--- config.mk ---
export PLATFORM = asap7
export DESIGN_NAME = wb_bram32_ctrl
export DESIGN_NICKNAME = d
export VERILOG_FILES = /design/src/rtl/wb_bram32_ctrl.sv
export SDC_FILE = /design/constraint.sdc
export NUM_CORES = 1
export LEC_CHECK = 0
export BUFFER_PORTS_ARGS = -buffer_cell BUFx3_ASAP7_75t_R
export CORE_ASPECT_RATIO = 0.9
export CORE_MARGIN = 1
export CORE_UTILIZATION = 30
export CORNER = BC
export DETAILED_ROUTE_END_ITERATION = 6
export PLACE_DENSITY = 0.69
export SLEW_MARGIN = 30
export SYNTH_ARGS = -nofsm -noshare
export SYNTH_HDL_FRONTEND = slang
export SYNTH_SLANG_ARGS = --single-unit
--- constraint.sdc ---
# times in ps, capacitances in fF
create_clock -name clk -period 210 [get_ports clk]
set_input_delay 10.5 -clock clk [delete_from_list [all_inputs] [get_ports clk]]
set_output_delay 10.5 -clock clk [all_outputs]
set_load 3 [all_outputs]
--- src/rtl/wb_bram32_ctrl.sv ---
// rtl/wb_bram32_ctrl.sv - Wishbone B3 slave driving port A of a 32-bit byte-writable block RAM
//
// Purpose:
//   Converts Wishbone classic single cycles and registered incrementing
//   bursts (CTI=010, linear or wrap4/8/16) into block RAM port A accesses.
//   The one-cycle BRAM read latency is hidden by prefetching, so a running
//   burst delivers one beat per clock. During master wait states the BRAM
//   clock enable is dropped so the prefetched word stays on bram_dout.
//
// Ports:
//   clk, rst_n       system clock (also BRAM port A clock), async active-low reset
//   wb_cyc_i         bus cycle
//   wb_stb_i         strobe
//   wb_we_i          1 = write
//   wb_sel_i[3:0]    byte selects
//   wb_adr_i         byte address, [addr_width+1:2] selects the word
//   wb_dat_i[31:0]   write data
//   wb_cti_i[2:0]    cycle type: 000 classic, 010 incrementing burst, 111 end
//   wb_bte_i[1:0]    burst type: 00 linear, 01 wrap4, 10 wrap8, 11 wrap16
//   wb_dat_o[31:0]   read data (straight from bram_dout)
//   wb_ack_o         acknowledge
//   bram_clken       BRAM clock enable (CE and OCE)
//   bram_addr        BRAM word address
//   bram_we[3:0]     BRAM byte write enables
//   bram_din[31:0]   BRAM write data (straight from wb_dat_i)
//   bram_dout[31:0]  BRAM read data, valid one enabled clock after the address

module wb_bram32_ctrl #(
  parameter int addr_width = 12
) (
  input  logic                  clk,
  input  logic                  rst_n,
  input  logic                  wb_cyc_i,
  input  logic                  wb_stb_i,
  input  logic                  wb_we_i,
  input  logic [3:0]            wb_sel_i,
  input  logic [addr_width+1:0] wb_adr_i,
  input  logic [31:0]           wb_dat_i,
  input  logic [2:0]            wb_cti_i,
  input  logic [1:0]            wb_bte_i,
  output logic [31:0]           wb_dat_o,
  output logic                  wb_ack_o,
  output logic                  bram_clken,
  output logic [addr_width-1:0] bram_addr,
  output logic [3:0]            bram_we,
  output logic [31:0]           bram_din,
  input  logic [31:0]           bram_dout
);

  typedef enum logic [1:0] {
    IDLE  = 2'd0,
    RACK  = 2'd1,
    WACK  = 2'd2,
    BURST = 2'd3
  } state_t;

  localparam logic [addr_width-1:0] ADDR_ONE = {{(addr_width-1){1'b0}}, 1'b1};

  state_t                state_q, state_d;
  logic [addr_width-1:0] cnt_q, cnt_d;     // next word to prefetch in a read burst
  logic [1:0]            bte_q, bte_d;     // burst type latched at burst start
  logic                  bwe_q, bwe_d;     // burst direction latched at burst start
  logic                  ready_q;          // low until the first clock after reset

  logic                  go;
  logic [addr_width-1:0] adr_word;
  logic                  unused_adr_lsb;

  assign adr_word       = wb_adr_i[addr_width+1:2];
  assign unused_adr_lsb = ^wb_adr_i[1:0];
  assign go             = wb_cyc_i & wb_stb_i & ready_q;

  assign wb_dat_o = bram_dout;
  assign bram_din = wb_dat_i;

  // Wrapping bursts only advance the low 2/3/4 bits; the rest of the address
  // stays inside the aligned wrap block.
  function automatic logic [addr_width-1:0] next_addr(input logic [addr_width-1:0] a,
                                                      input logic [1:0]            bte);
    logic [addr_width-1:0] n;
    n = a;
    case (bte)
      2'b00:   n      = a + ADDR_ONE;
      2'b01:   n[1:0] = a[1:0] + 2'd1;
      2'b10:   n[2:0] = a[2:0] + 3'd1;
      default: n[3:0] = a[3:0] + 4'd1;
    endcase
    return n;
  endfunction

  always_comb begin
    state_d    = state_q;
    cnt_d      = cnt_q;
    bte_d      = bte_q;
    bwe_d      = bwe_q;
    wb_ack_o   = 1'b0;
    bram_clken = 1'b0;
    bram_we    = 4'b0000;
    bram_addr  = adr_word;

    case (state_q)
      IDLE: begin
        // Reads are issued straight away so the data is ready for the ack cycle.
        bram_clken = go & ~wb_we_i;
        if (go) begin
          bwe_d = wb_we_i;
          bte_d = wb_bte_i;
          if (!wb_we_i) begin
            cnt_d = next_addr(adr_word, wb_bte_i);
          end
          if (wb_cti_i == 3'b010) begin
            state_d = BURST;
          end else begin
            state_d = wb_we_i ? WACK : RACK;
          end
        end
      end

      RACK: begin
        // clken stays low so bram_dout holds the word read in IDLE.
        wb_ack_o = wb_cyc_i;
        state_d  = IDLE;
      end

      WACK: begin
        wb_ack_o   = wb_cyc_i;
        bram_clken = wb_cyc_i;
        bram_we    = wb_sel_i & {4{wb_cyc_i}};
        state_d    = IDLE;
      end

      BURST: begin
        wb_ack_o   = go;
        bram_clken = go;
        if (bwe_q) begin
          bram_we = wb_sel_i & {4{go}};
        end else begin
          // Each acked beat returns the prefetched word and fetches the next.
          bram_addr = cnt_q;
          if (go) begin
            cnt_d = next_addr(cnt_q, bte_q);
          end
        end
        if (go && (wb_cti_i == 3'b111)) begin
          state_d = IDLE;
        end
      end

      default: state_d = IDLE;
    endcase

    if (!wb_cyc_i) begin
      state_d = IDLE;
    end
  end

  always_ff @(posedge clk or negedge rst_n) begin
    if (!rst_n) begin
      state_q <= IDLE;
      cnt_q   <= '0;
      bte_q   <= 2'b00;
      bwe_q   <= 1'b0;
      ready_q <= 1'b0;
    end else begin
      state_q <= state_d;
      cnt_q   <= cnt_d;
      bte_q   <= bte_d;
      bwe_q   <= bwe_d;
      ready_q <= 1'b1;
    end
  end

endmodule

==> qor.csv, run 1 <==
metric,value,unit
syn-instance-count,268,
switchingPower,147,µW
hold_path_class,in2async,
crit_required,200,ps
clock_latency,34,ps
syn-cell-area,29.2,µm²
drt_iter0_drc,88,
die_h,11.4,µm
reg2reg_depth,7,
die-area,141,µm²
core_area,95.2,µm²
worstReg2RegStart,state_q[1]$_DFFE_PN0P_,
critPathMaxFanout,8,
relSlewSlack,81.3,%
synth_top_area_cell,DFFASRHQNx1,
final-hold-violation-count,0,
asyncSetResetFlopFracSynth,100,%
timing.fmax,4910,MHz
vias_per_cell,6.57,
finalClockSkew,2.11,ps
tightest_slew,60.0,ps
outcome,finished clean,
rsz0062_at_grt,no,
portBuffers,43,
drt_wl_total,618,µm
die_width,12.4,µm
io_pins,174,
h-tree-depth,1,
seqPwrFrac,39.4,%
p_int,264,µW
period_minus_slack,204,ps
path_cells,"NOR2x1, BUFx6f, NAND2x1, BUFx3, NOR2x1, AO21x1, BUFx3",
avgSynthCellArea,0.109,µm²
p_leak,0.0196,µW
synth_warnings,1,
finalSetupViolations,0,
initial_core_util,30.7,%
area_growth,12.6,%
grt_pass1_wl,984,µm
critPathMaxStageDelay,52,ps
critPathCaptureType,primary output,
max_cap_viol_count,0,
fin_crit_sh,97.0,%
comb_power_share,40.4,%
p_sw_share,35.8,%
antenna_left,0,
synth_cell_types,34,
r2r_end,cnt_q[5]$_DFFE_PN0P_,
worstSetupStartpointType,register,
cpMaxStageDelayCell,DFFASRHQNx1,
cts_root_buf,BUFx2,
pwr-share-clk,20.2,%
place_area,31.4,µm²
dp_hpwl,479,µm
ys_top_cells_by_count,"BUFx2, AO21x1, AND2x2, INVx1, AND3x1",
overflow,0,
first_global_vias,2166,
clock_sinks,18,
synthFlopType,DFFASRHQNx1,
path_class,reg2out,
design_area,32.9,µm²
tritoncts,done,
cts_buffers,3,
track_usage,5.35,%
r2r_setup_slack,7,ps
drive_gt1_share,45.5,%
fin_nets,379,
cp-startpoint,state_q[1]$_DFFE_PN0P_,
ir_drop,2.84,mV
fin_util,34.6,%
ys_seq_elements,18,
firstDrtPassIters,3,
vias,2325,
place_congestion,0.528,
tns,0,ps
power_density,12500,nW/µm²
finalMaxSlewViolations,0,
drt_drc_violations_left,0,
cp.arrival,193,ps
clock_path_buffers,2,
ys_seq_area_share,23.4,%
grt_max_degree,19,
synth_top_cell_area_share,23.4,%
wl_per_cell,1.75,µm
clkTransAtPathRegs,24,ps
synthTopCellsByArea,"DFFASRHQNx1, BUFx2, AO21x1",
antenna_cells,0,
critPathCapture,bram_addr[10],
synth.most_common_cell,BUFx2,
num_rows,34,
how the worst min path moves through the flow:
stage / slack [ps] / endpoint / from / cells past startpoint
floorplan: -6 / bte_q[0]$_DFFE_PN0P_ / rst_n / 0
global placement: 14 / ready_q$_DFF_PN0_ / rst_n / 1
detailed placement: 14 / ready_q$_DFF_PN0_ / rst_n / 1
CTS: 3 / bte_q[1]$_DFFE_PN0P_ / wb_bte_i[1] / 3
global route: 3 / cnt_q[11]$_DFFE_PN0P_ / wb_adr_i[13] / 5
finish: 2 / ready_q$_DFF_PN0_ / rst_n / 3
placed cells by master (no fill, tap or decap), drive strengths merged:
cell        n
AND5        2
OR3         9
OAI21       4
AND4        7
AO221       2
AND2       21
XOR2        6
OR4         6
AOI22       3
AOI21       5
OR2         3
XNOR2       4
BUF        72
NOR2        8
DFFASRHQN  18
OA22        1
OA211       6
INV        21
OAI22       1
NOR3        1
TIEHI      19
AO21       22
NAND2       9
OA21       11
AO22        1
AND3       21
AO32        3
kinds of logic (layout without fill, tap and decap cells):
logic type	Yosys count	count (layout)	share of synthesized area, %
flip-flops	18	18	23.4
AO/OA/AOI/OAI	59	59	21.6
other	1	19	0.150
AND/OR/NAND/NOR	87	87	27.6
XOR/XNOR	10	10	5.49
buffers and inverters	93	93	21.9
power by group through the flow:
stage                     combinational (µW)  clock, µW  sequential [µW]
after CTS                                166       81.9              162
after global placement                   161          0              165
after global routing                     175       85.6              164
final                                    167       83.1              162
after detailed placement                 162          0              166
after floorplan                          156          0              167
layer usage:
metal  track usage [%]  vias to the layer above  wire [µm]
M6               0.733                        0          4
M5                1.69                       28         36
M4                1.81                      118         77
M1                   -                      870          -
M3                10.1                      151        271
M2                12.1                     1158        227
M7                   0                        -          0
stage by stage:
step / hold slack (ps) / setup WS (ps) / std cells / power (µW)
after floorplan: -6.40 / 1.55 / 286 / 324
after global placement: 13.9 / 17.4 / 337 / 326
after detailed placement: 14.2 / 15.0 / 337 / 328
after CTS: 2.53 / 0.247 / 351 / 410
after global routing: 2.87 / 0.490 / 354 / 424
final: 1.90 / 6.20 / 354 / 412
worst max-delay path: cells and delay by family, from the launching register on:
kind	cells	cell delay [ps]
DFF	1	52
AOI/OAI and AO/OA	1	17
and+or+nand+nor	3	34
buffers and inverters	3	53
layout make-up:
cell class	count	area [µm²]
tie	19	0.831
inverter	21	0.919
multi-input combinational	156	16.1
clock buffer	4	0.394
sequential	18	6.82
timing repair buffer	68	5.89
fill	466	62.3
tap	68	1.98
state kept, by name, summed over array words and instances (netlist names):
signal / flops
bte_q: 2
bwe_q: 1
cnt_q: 12
ready_q: 1
state_q: 2
repair_timing:
| action | in CTS | in global routing |
|---|---|---|
| pin swaps | 1 | 0 |
| gates cloned | 1 | 0 |
| hold buffers | 7 | 0 |
| setup buffers | 2 | 3 |
| endpoints found under the setup margin | 5 | 8 |
| hold endpoints to repair | 22 | 0 |
| gates resized for setup | 0 | 1 |
(Power assumes the default switching activity.)
==> inputs of run 2 (changes only) <==
--- a/config.mk
+++ b/config.mk
@@ -5,13 +5,13 @@
 export SDC_FILE = /design/constraint.sdc
 export NUM_CORES = 1
 export LEC_CHECK = 0
-export BUFFER_PORTS_ARGS = -buffer_cell BUFx3_ASAP7_75t_R
 export CORE_ASPECT_RATIO = 0.9
 export CORE_MARGIN = 1
 export CORE_UTILIZATION = 30
 export CORNER = BC
 export DETAILED_ROUTE_END_ITERATION = 6
-export PLACE_DENSITY = 0.69
+export DONT_BUFFER_PORTS = 1
+export PLACE_DENSITY = 0.52
 export SLEW_MARGIN = 30
 export SYNTH_ARGS = -nofsm -noshare
 export SYNTH_HDL_FRONTEND = slang
==> constraint.sdc (replaced) <==
# times in ps, capacitances in fF
create_clock -name clk -period 210 [get_ports clk]
set_input_delay 10.5 -clock clk [delete_from_list [all_inputs] [get_ports clk]]
set_output_delay 10.5 -clock clk [all_outputs]
set_load 0.5 [all_outputs]
==> qor.csv, run 2 (synthesis results as in run 1) <==
metric,value,unit,change
outcome,finished clean,,unchanged
dr_wl_m3,280,µm,was 271 µm
final_cells,323,,was 354
clock_latency,34,ps,about the same
worstHoldPathCells,3,,
fin_crit_sh,96.5,%,was 97.0%
finalMaxSlewViolations,0,,unchanged
tightest_slew,63.8,ps,was 60.0 ps
num_rows,34,,unchanged
reg2reg_depth,7,,unchanged
hold_path_class,in2reg,,was in2async
path_class,reg2reg,,was reg2out
die_width,12.4,µm,unchanged
reg_top3,"cnt_q x12, bte_q x2, state_q x2",,unchanged
largest_reg_flops,12,,unchanged
core_area,95.2,µm²,unchanged
antenna_left,0,,unchanged
cp.arrival,224,ps,was 193 ps
r2r_setup_slack,7,ps,about the same
clock_path_buffers,2,,unchanged
worstSetupStartpointType,register,,unchanged
max_cap_viol_count,0,,unchanged
critPathCapture,cnt_q[5]$_DFFE_PN0P_,,was bram_addr[10]
cp-startpoint,state_q[0]$_DFFE_PN0P_,,was state_q[1]$_DFFE_PN0P_
finalSetupViolations,0,,unchanged
wl_m2,260,µm,was 227 µm
grt_max_degree,26,,was 19
vias,2201,,was 2325
firstDrtPassIters,4,,was 3
worstReg2RegStart,state_q[0]$_DFFE_PN0P_,,was state_q[1]$_DFFE_PN0P_
cts_root_buf,BUFx2,,unchanged
drt_drc_violations_left,0,,unchanged
place_congestion,0.532,,was 0.528
rsz0062_at_grt,no,,unchanged
drt_wl_total,652,µm,was 618 µm
clock_sinks,18,,unchanged
whs,0.172,ps,was 1.90 ps
r2r_end,cnt_q[5]$_DFFE_PN0P_,,unchanged
portBuffers,0,,was 43
track_usage,5.53,%,was 5.35%
regMostFlops,cnt_q,,unchanged
dp_hpwl,493,µm,was 479 µm
finalPower,371,µW,was 412 µW
critPathMaxFanout,8,,unchanged
drive_gt1_share,39.2,%,was 45.5%
power_density,12400,nW/µm²,was 12500 nW/µm²
first_global_vias,1982,,was 2166
overflow,0,,unchanged
cts_buffers,3,,unchanged
fill_cells,485,,was 466
wl_per_cell,2.02,µm,was 1.75 µm
p_leak,0.0171,µW,was 0.0196 µW
vias_per_cell,6.81,,was 6.57
crit_required,232,ps,was 200 ps
final_common_cell,BUFx2,,was BUFx3
critPathCaptureType,register,,was primary output
fin_nets,349,,was 379
drt_iter0_drc,52,,was 88
finalClockSkew,2.07,ps,was 2.11 ps
die-area,141,µm²,unchanged
h-tree-depth,1,,unchanged
wl_m4,61,µm,was 77 µm
relSlewSlack,80.1,%,was 81.3%
period_minus_slack,203,ps,was 204 ps
clkTransAtPathRegs,24,ps,about the same
timing.fmax,4940,MHz,was 4910 MHz
initial_core_util,30.7,%,unchanged
area_growth,2.45,%,was 12.6%
final-hold-violation-count,0,,unchanged
antenna_cells,0,,unchanged
tritoncts,done,,unchanged
io_pins,174,,unchanged
final_cell_mix,"BUFx2, AO21x1, INVx1, AND2x2, AND3x1",,"was BUFx3, AO21x1, INVx1, AND2x2, AND3x1"
die_h,11.4,µm,unchanged
ir_drop,2.23,mV,was 2.84 mV
dp.cells,297,,was 337
tns,0,ps,unchanged
grt_pass1_wl,966,µm,was 984 µm
[run 2: changes by cell type in the layout (fill, tap and decap cells not counted), sizes merged]
| cell | delta |
|---|---|
| BUF | -31 |
[run 2: power by group]
group	internal (µW)	total, µW	switching [µW]
clock	19.6	62.0	42.4
combinational	78.5	149	71.0
sequential	136	160	23.6
total	234	371	137
[run 2: final cells by class]
type	count	area (µm²)	area share (%)
Clock buffer	3	0.219	0.731
Inverter	21	0.919	3.07
Multi-Input combinational cell	156	16.0	53.5
Sequential cell	18	6.82	22.8
Tap cell	68	1.98	6.62
Tie cell	19	0.831	2.78
Timing Repair Buffer	38	3.13	10.5
[run 2: routing by layer]
| layer | GRT usage (%) | part of all wire (%) | vias up |
|---|---|---|---|
| M1 | - | - | 809 |
| M2 | 12.6 | 40 | 1128 |
| M3 | 10.1 | 43 | 118 |
| M4 | 1.52 | 9.4 | 126 |
| M5 | 2.72 | 7.2 | 20 |
| M6 | 0.458 | 0.31 | 0 |
| M7 | 0 | 0 | - |
[run 2: worst max-delay path: stages, from the launching register on]
cell,delay (ps)
DFFASRHQNx1,51
BUFx3,18
AND2x2,19
AO32x1,27
BUFx3,17
NAND2x2,17
AO21x1,20
AO32x1,20
[run 2: through the flow]
step	area (µm²)	setup WS (ps)	utilization, %
6_report	29.9	7.38	31.4
2_1_floorplan	30.0	1.55	-
3_5_place_dp	27.9	12.5	29.4
5_1_grt	29.9	2.70	31.4
4_1_cts	29.7	4.33	31.2
3_3_place_gp	27.9	12.3	29.4
[run 2: worst min path at each step]
stage / startpoint / endpoint / slack, ps
floorplan: rst_n / bte_q[0]$_DFFE_PN0P_ / -6
global placement: rst_n / cnt_q[7]$_DFFE_PN0P_ / -6
detailed placement: rst_n / cnt_q[7]$_DFFE_PN0P_ / -6
CTS: wb_bte_i[1] / bte_q[1]$_DFFE_PN0P_ / 0.006
global route: wb_bte_i[1] / bte_q[1]$_DFFE_PN0P_ / 0.5
finish: wb_bte_i[1] / bte_q[1]$_DFFE_PN0P_ / 0.2
[run 2: timing repair]
action                                  CTS  global route
setup buffers                             1             1
endpoints found under the hold margin    29             1
endpoints found under the setup margin    3             3
hold buffers                             20             1
resized for setup                         0             1
gates cloned                              0             0
==> inputs of run 3 (changes only) <==
--- a/config.mk
+++ b/config.mk
@@ -7,11 +7,11 @@
 export LEC_CHECK = 0
 export CORE_ASPECT_RATIO = 0.9
 export CORE_MARGIN = 1
-export CORE_UTILIZATION = 30
+export CORE_UTILIZATION = 58
 export CORNER = BC
 export DETAILED_ROUTE_END_ITERATION = 6
 export DONT_BUFFER_PORTS = 1
-export PLACE_DENSITY = 0.52
+export PLACE_DENSITY = 0.83
 export SLEW_MARGIN = 30
 export SYNTH_ARGS = -nofsm -noshare
 export SYNTH_HDL_FRONTEND = slang
==> qor.csv, run 3 (synthesis results as in run 1) <==
metric,value,unit,change
relSlewSlack,81.8,%,was 80.1%
finalSetupViolations,0,,unchanged
h-tree-depth,1,,unchanged
num_rows,24,,was 34
core_area,48.3,µm²,was 95.2 µm²
cts_root_buf,BUFx2,,unchanged
final-seq-area,6.82,µm²,unchanged
place_congestion,0.527,,was 0.532
final_common_cell,BUFx2,,unchanged
drt_drc_violations_left,0,,unchanged
crit_required,200,ps,was 232 ps
fin_nets,350,,was 349
reg2reg_depth,7,,unchanged
final_cell_mix,"BUFx2, AO21x1, INVx1, AND2x2, AND3x1",,unchanged
multi_input_area,16.0,µm²,about the same
tritoncts,done,,unchanged
die_h,8.73,µm,was 11.4 µm
io_pins,174,,unchanged
cts_buffers,3,,unchanged
power_density,13400,nW/µm²,was 12400 nW/µm²
track_usage,8.36,%,was 5.53%
cp.arrival,193,ps,was 224 ps
period_minus_slack,203,ps,about the same
fill_cells,267,,was 485
max_cap_viol_count,0,,unchanged
hold_path_class,in2reg,,unchanged
clock_sinks,18,,unchanged
largest_reg_flops,12,,unchanged
firstDrtPassIters,2,,was 4
drt_iter0_drc,39,,was 52
fin_crit_sh,96.7,%,was 96.5%
timing.fmax,4920,MHz,was 4940 MHz
tightest_slew,58.2,ps,was 63.8 ps
grt_max_degree,19,,was 26
portBuffers,0,,unchanged
path_class,reg2out,,was reg2reg
critPathCaptureType,primary output,,was register
area_growth,1.10,%,was 2.45%
antenna_left,0,,unchanged
finalMaxSlewViolations,0,,unchanged
fin_util,61.2,%,was 31.4%
vias_per_cell,7.43,,was 6.81
clock_path_buffers,2,,unchanged
initial_core_util,60.5,%,was 30.7%
drive_gt1_share,39.3,%,was 39.2%
overflow,0,,unchanged
ir_drop,3.23,mV,was 2.23 mV
final-hold-violation-count,0,,unchanged
clock_latency,33,ps,was 34 ps
drt_wl_total,580,µm,was 652 µm
first_global_vias,1985,,was 1982
worstHoldPathCells,3,,unchanged
finalClockSkew,1.99,ps,was 2.07 ps
vias,2265,,was 2201
cpMaxStageDelayCell,DFFASRHQNx1,,unchanged
rsz0062_at_grt,no,,unchanged
worstSetupStartpointType,register,,unchanged
path_cells,"NOR2x1, BUFx6f, NAND2x1, BUFx4f, NOR2x1, AO21x1",,"was BUFx3, AND2x2, AO32x1, BUFx3, NAND2x2, AO21x1, AO32x1"
grt_pass1_wl,894,µm,was 966 µm
wl_per_cell,1.90,µm,was 2.02 µm
die_width,9.48,µm,was 12.4 µm
tns,0,ps,unchanged
dp_hpwl,434,µm,was 493 µm
antenna_cells,0,,unchanged
outcome,finished clean,,unchanged
reg_top3,"cnt_q x12, bte_q x2, state_q x2",,unchanged
p_leak,0.0172,µW,was 0.0171 µW
critPathMaxStageDelay,55,ps,was 51 ps
regMostFlops,cnt_q,,unchanged
crit_top_cell,NOR2x1,,
die-area,82.8,µm²,was 141 µm²
critPathMaxFanout,14,,was 8
clkTransAtPathRegs,24,ps,about the same
-- run 3: path summary, 6_finish.rpt --
path,slack (ps),end,startpoint
worst max-delay path,7,bram_addr[10],state_q[1]$_DFFE_PN0P_
worst min-delay path,1,bte_q[1]$_DFFE_PN0P_,wb_bte_i[1]
worst max register to register,9,cnt_q[10]$_DFFE_PN0P_,state_q[1]$_DFFE_PN0P_
worst min register to register,51,cnt_q[6]$_DFFE_PN0P_,cnt_q[6]$_DFFE_PN0P_
max in group asynchronous,192,bte_q[0]$_DFFE_PN0P_,rst_n
min in group asynchronous,4,cnt_q[8]$_DFFE_PN0P_,rst_n
-- run 3: final cells by class --
class,count,share of cell area [%]
Tie cell,19,2.81
Inverter,21,3.11
Tap cell,48,4.74
Timing Repair Buffer,39,10.9
Clock buffer,4,1.33
Multi-Input combinational cell,156,54.0
Sequential cell,18,23.1
-- run 3: critical path, delay by kind of cell, from the launching register on --
family | cells | cell delay [ps]
DFF | 1 | 55
buffers and inverters | 2 | 41
AOI/OAI and AO/OA | 1 | 17
and+or+nand+nor | 3 | 41
-- run 3: through the flow --
| step | cells | power (µW) | hold slack, ps | area [µm²] | setup slack (ps) |
|---|---|---|---|---|---|
| after floorplan | 286 | 295 | -6.40 | 30.0 | 1.55 |
| after global placement | 278 | 298 | -6.05 | 27.3 | 18.1 |
| after detailed placement | 278 | 300 | -6.07 | 27.3 | 15.9 |
| after CTS | 303 | 393 | 0.369 | 29.3 | 0.272 |
| after global routing | 305 | 406 | 0.532 | 29.5 | 1.70 |
| final | 305 | 395 | 1.11 | 29.5 | 6.92 |
-- run 3: timing repair --
| action | CTS | global route |
|---|---|---|
| hold endpoints to repair | 28 | 1 |
| pin swaps | 0 | 1 |
| gates resized for setup | 0 | 3 |
| setup buffers | 2 | 1 |
| hold buffers | 19 | 1 |
| endpoints found under the setup margin | 1 | 3 |
-- run 3: layer usage --
layer / part of all wire, % / wire length, µm / track usage, %
M7: 0 / 0 / 0
M6: 0.52 / 3 / 1.23
M5: 7.2 / 42 / 3.64
M4: 13 / 74 / 2.10
M3: 46 / 264 / 16.0
M2: 34 / 195 / 18.4
-- run 3: power breakdown --
part	internal [µW]	switching [µW]
registers	136	23.5
logic	80.0	71.7
clock network	40.8	42.7
total	257	138
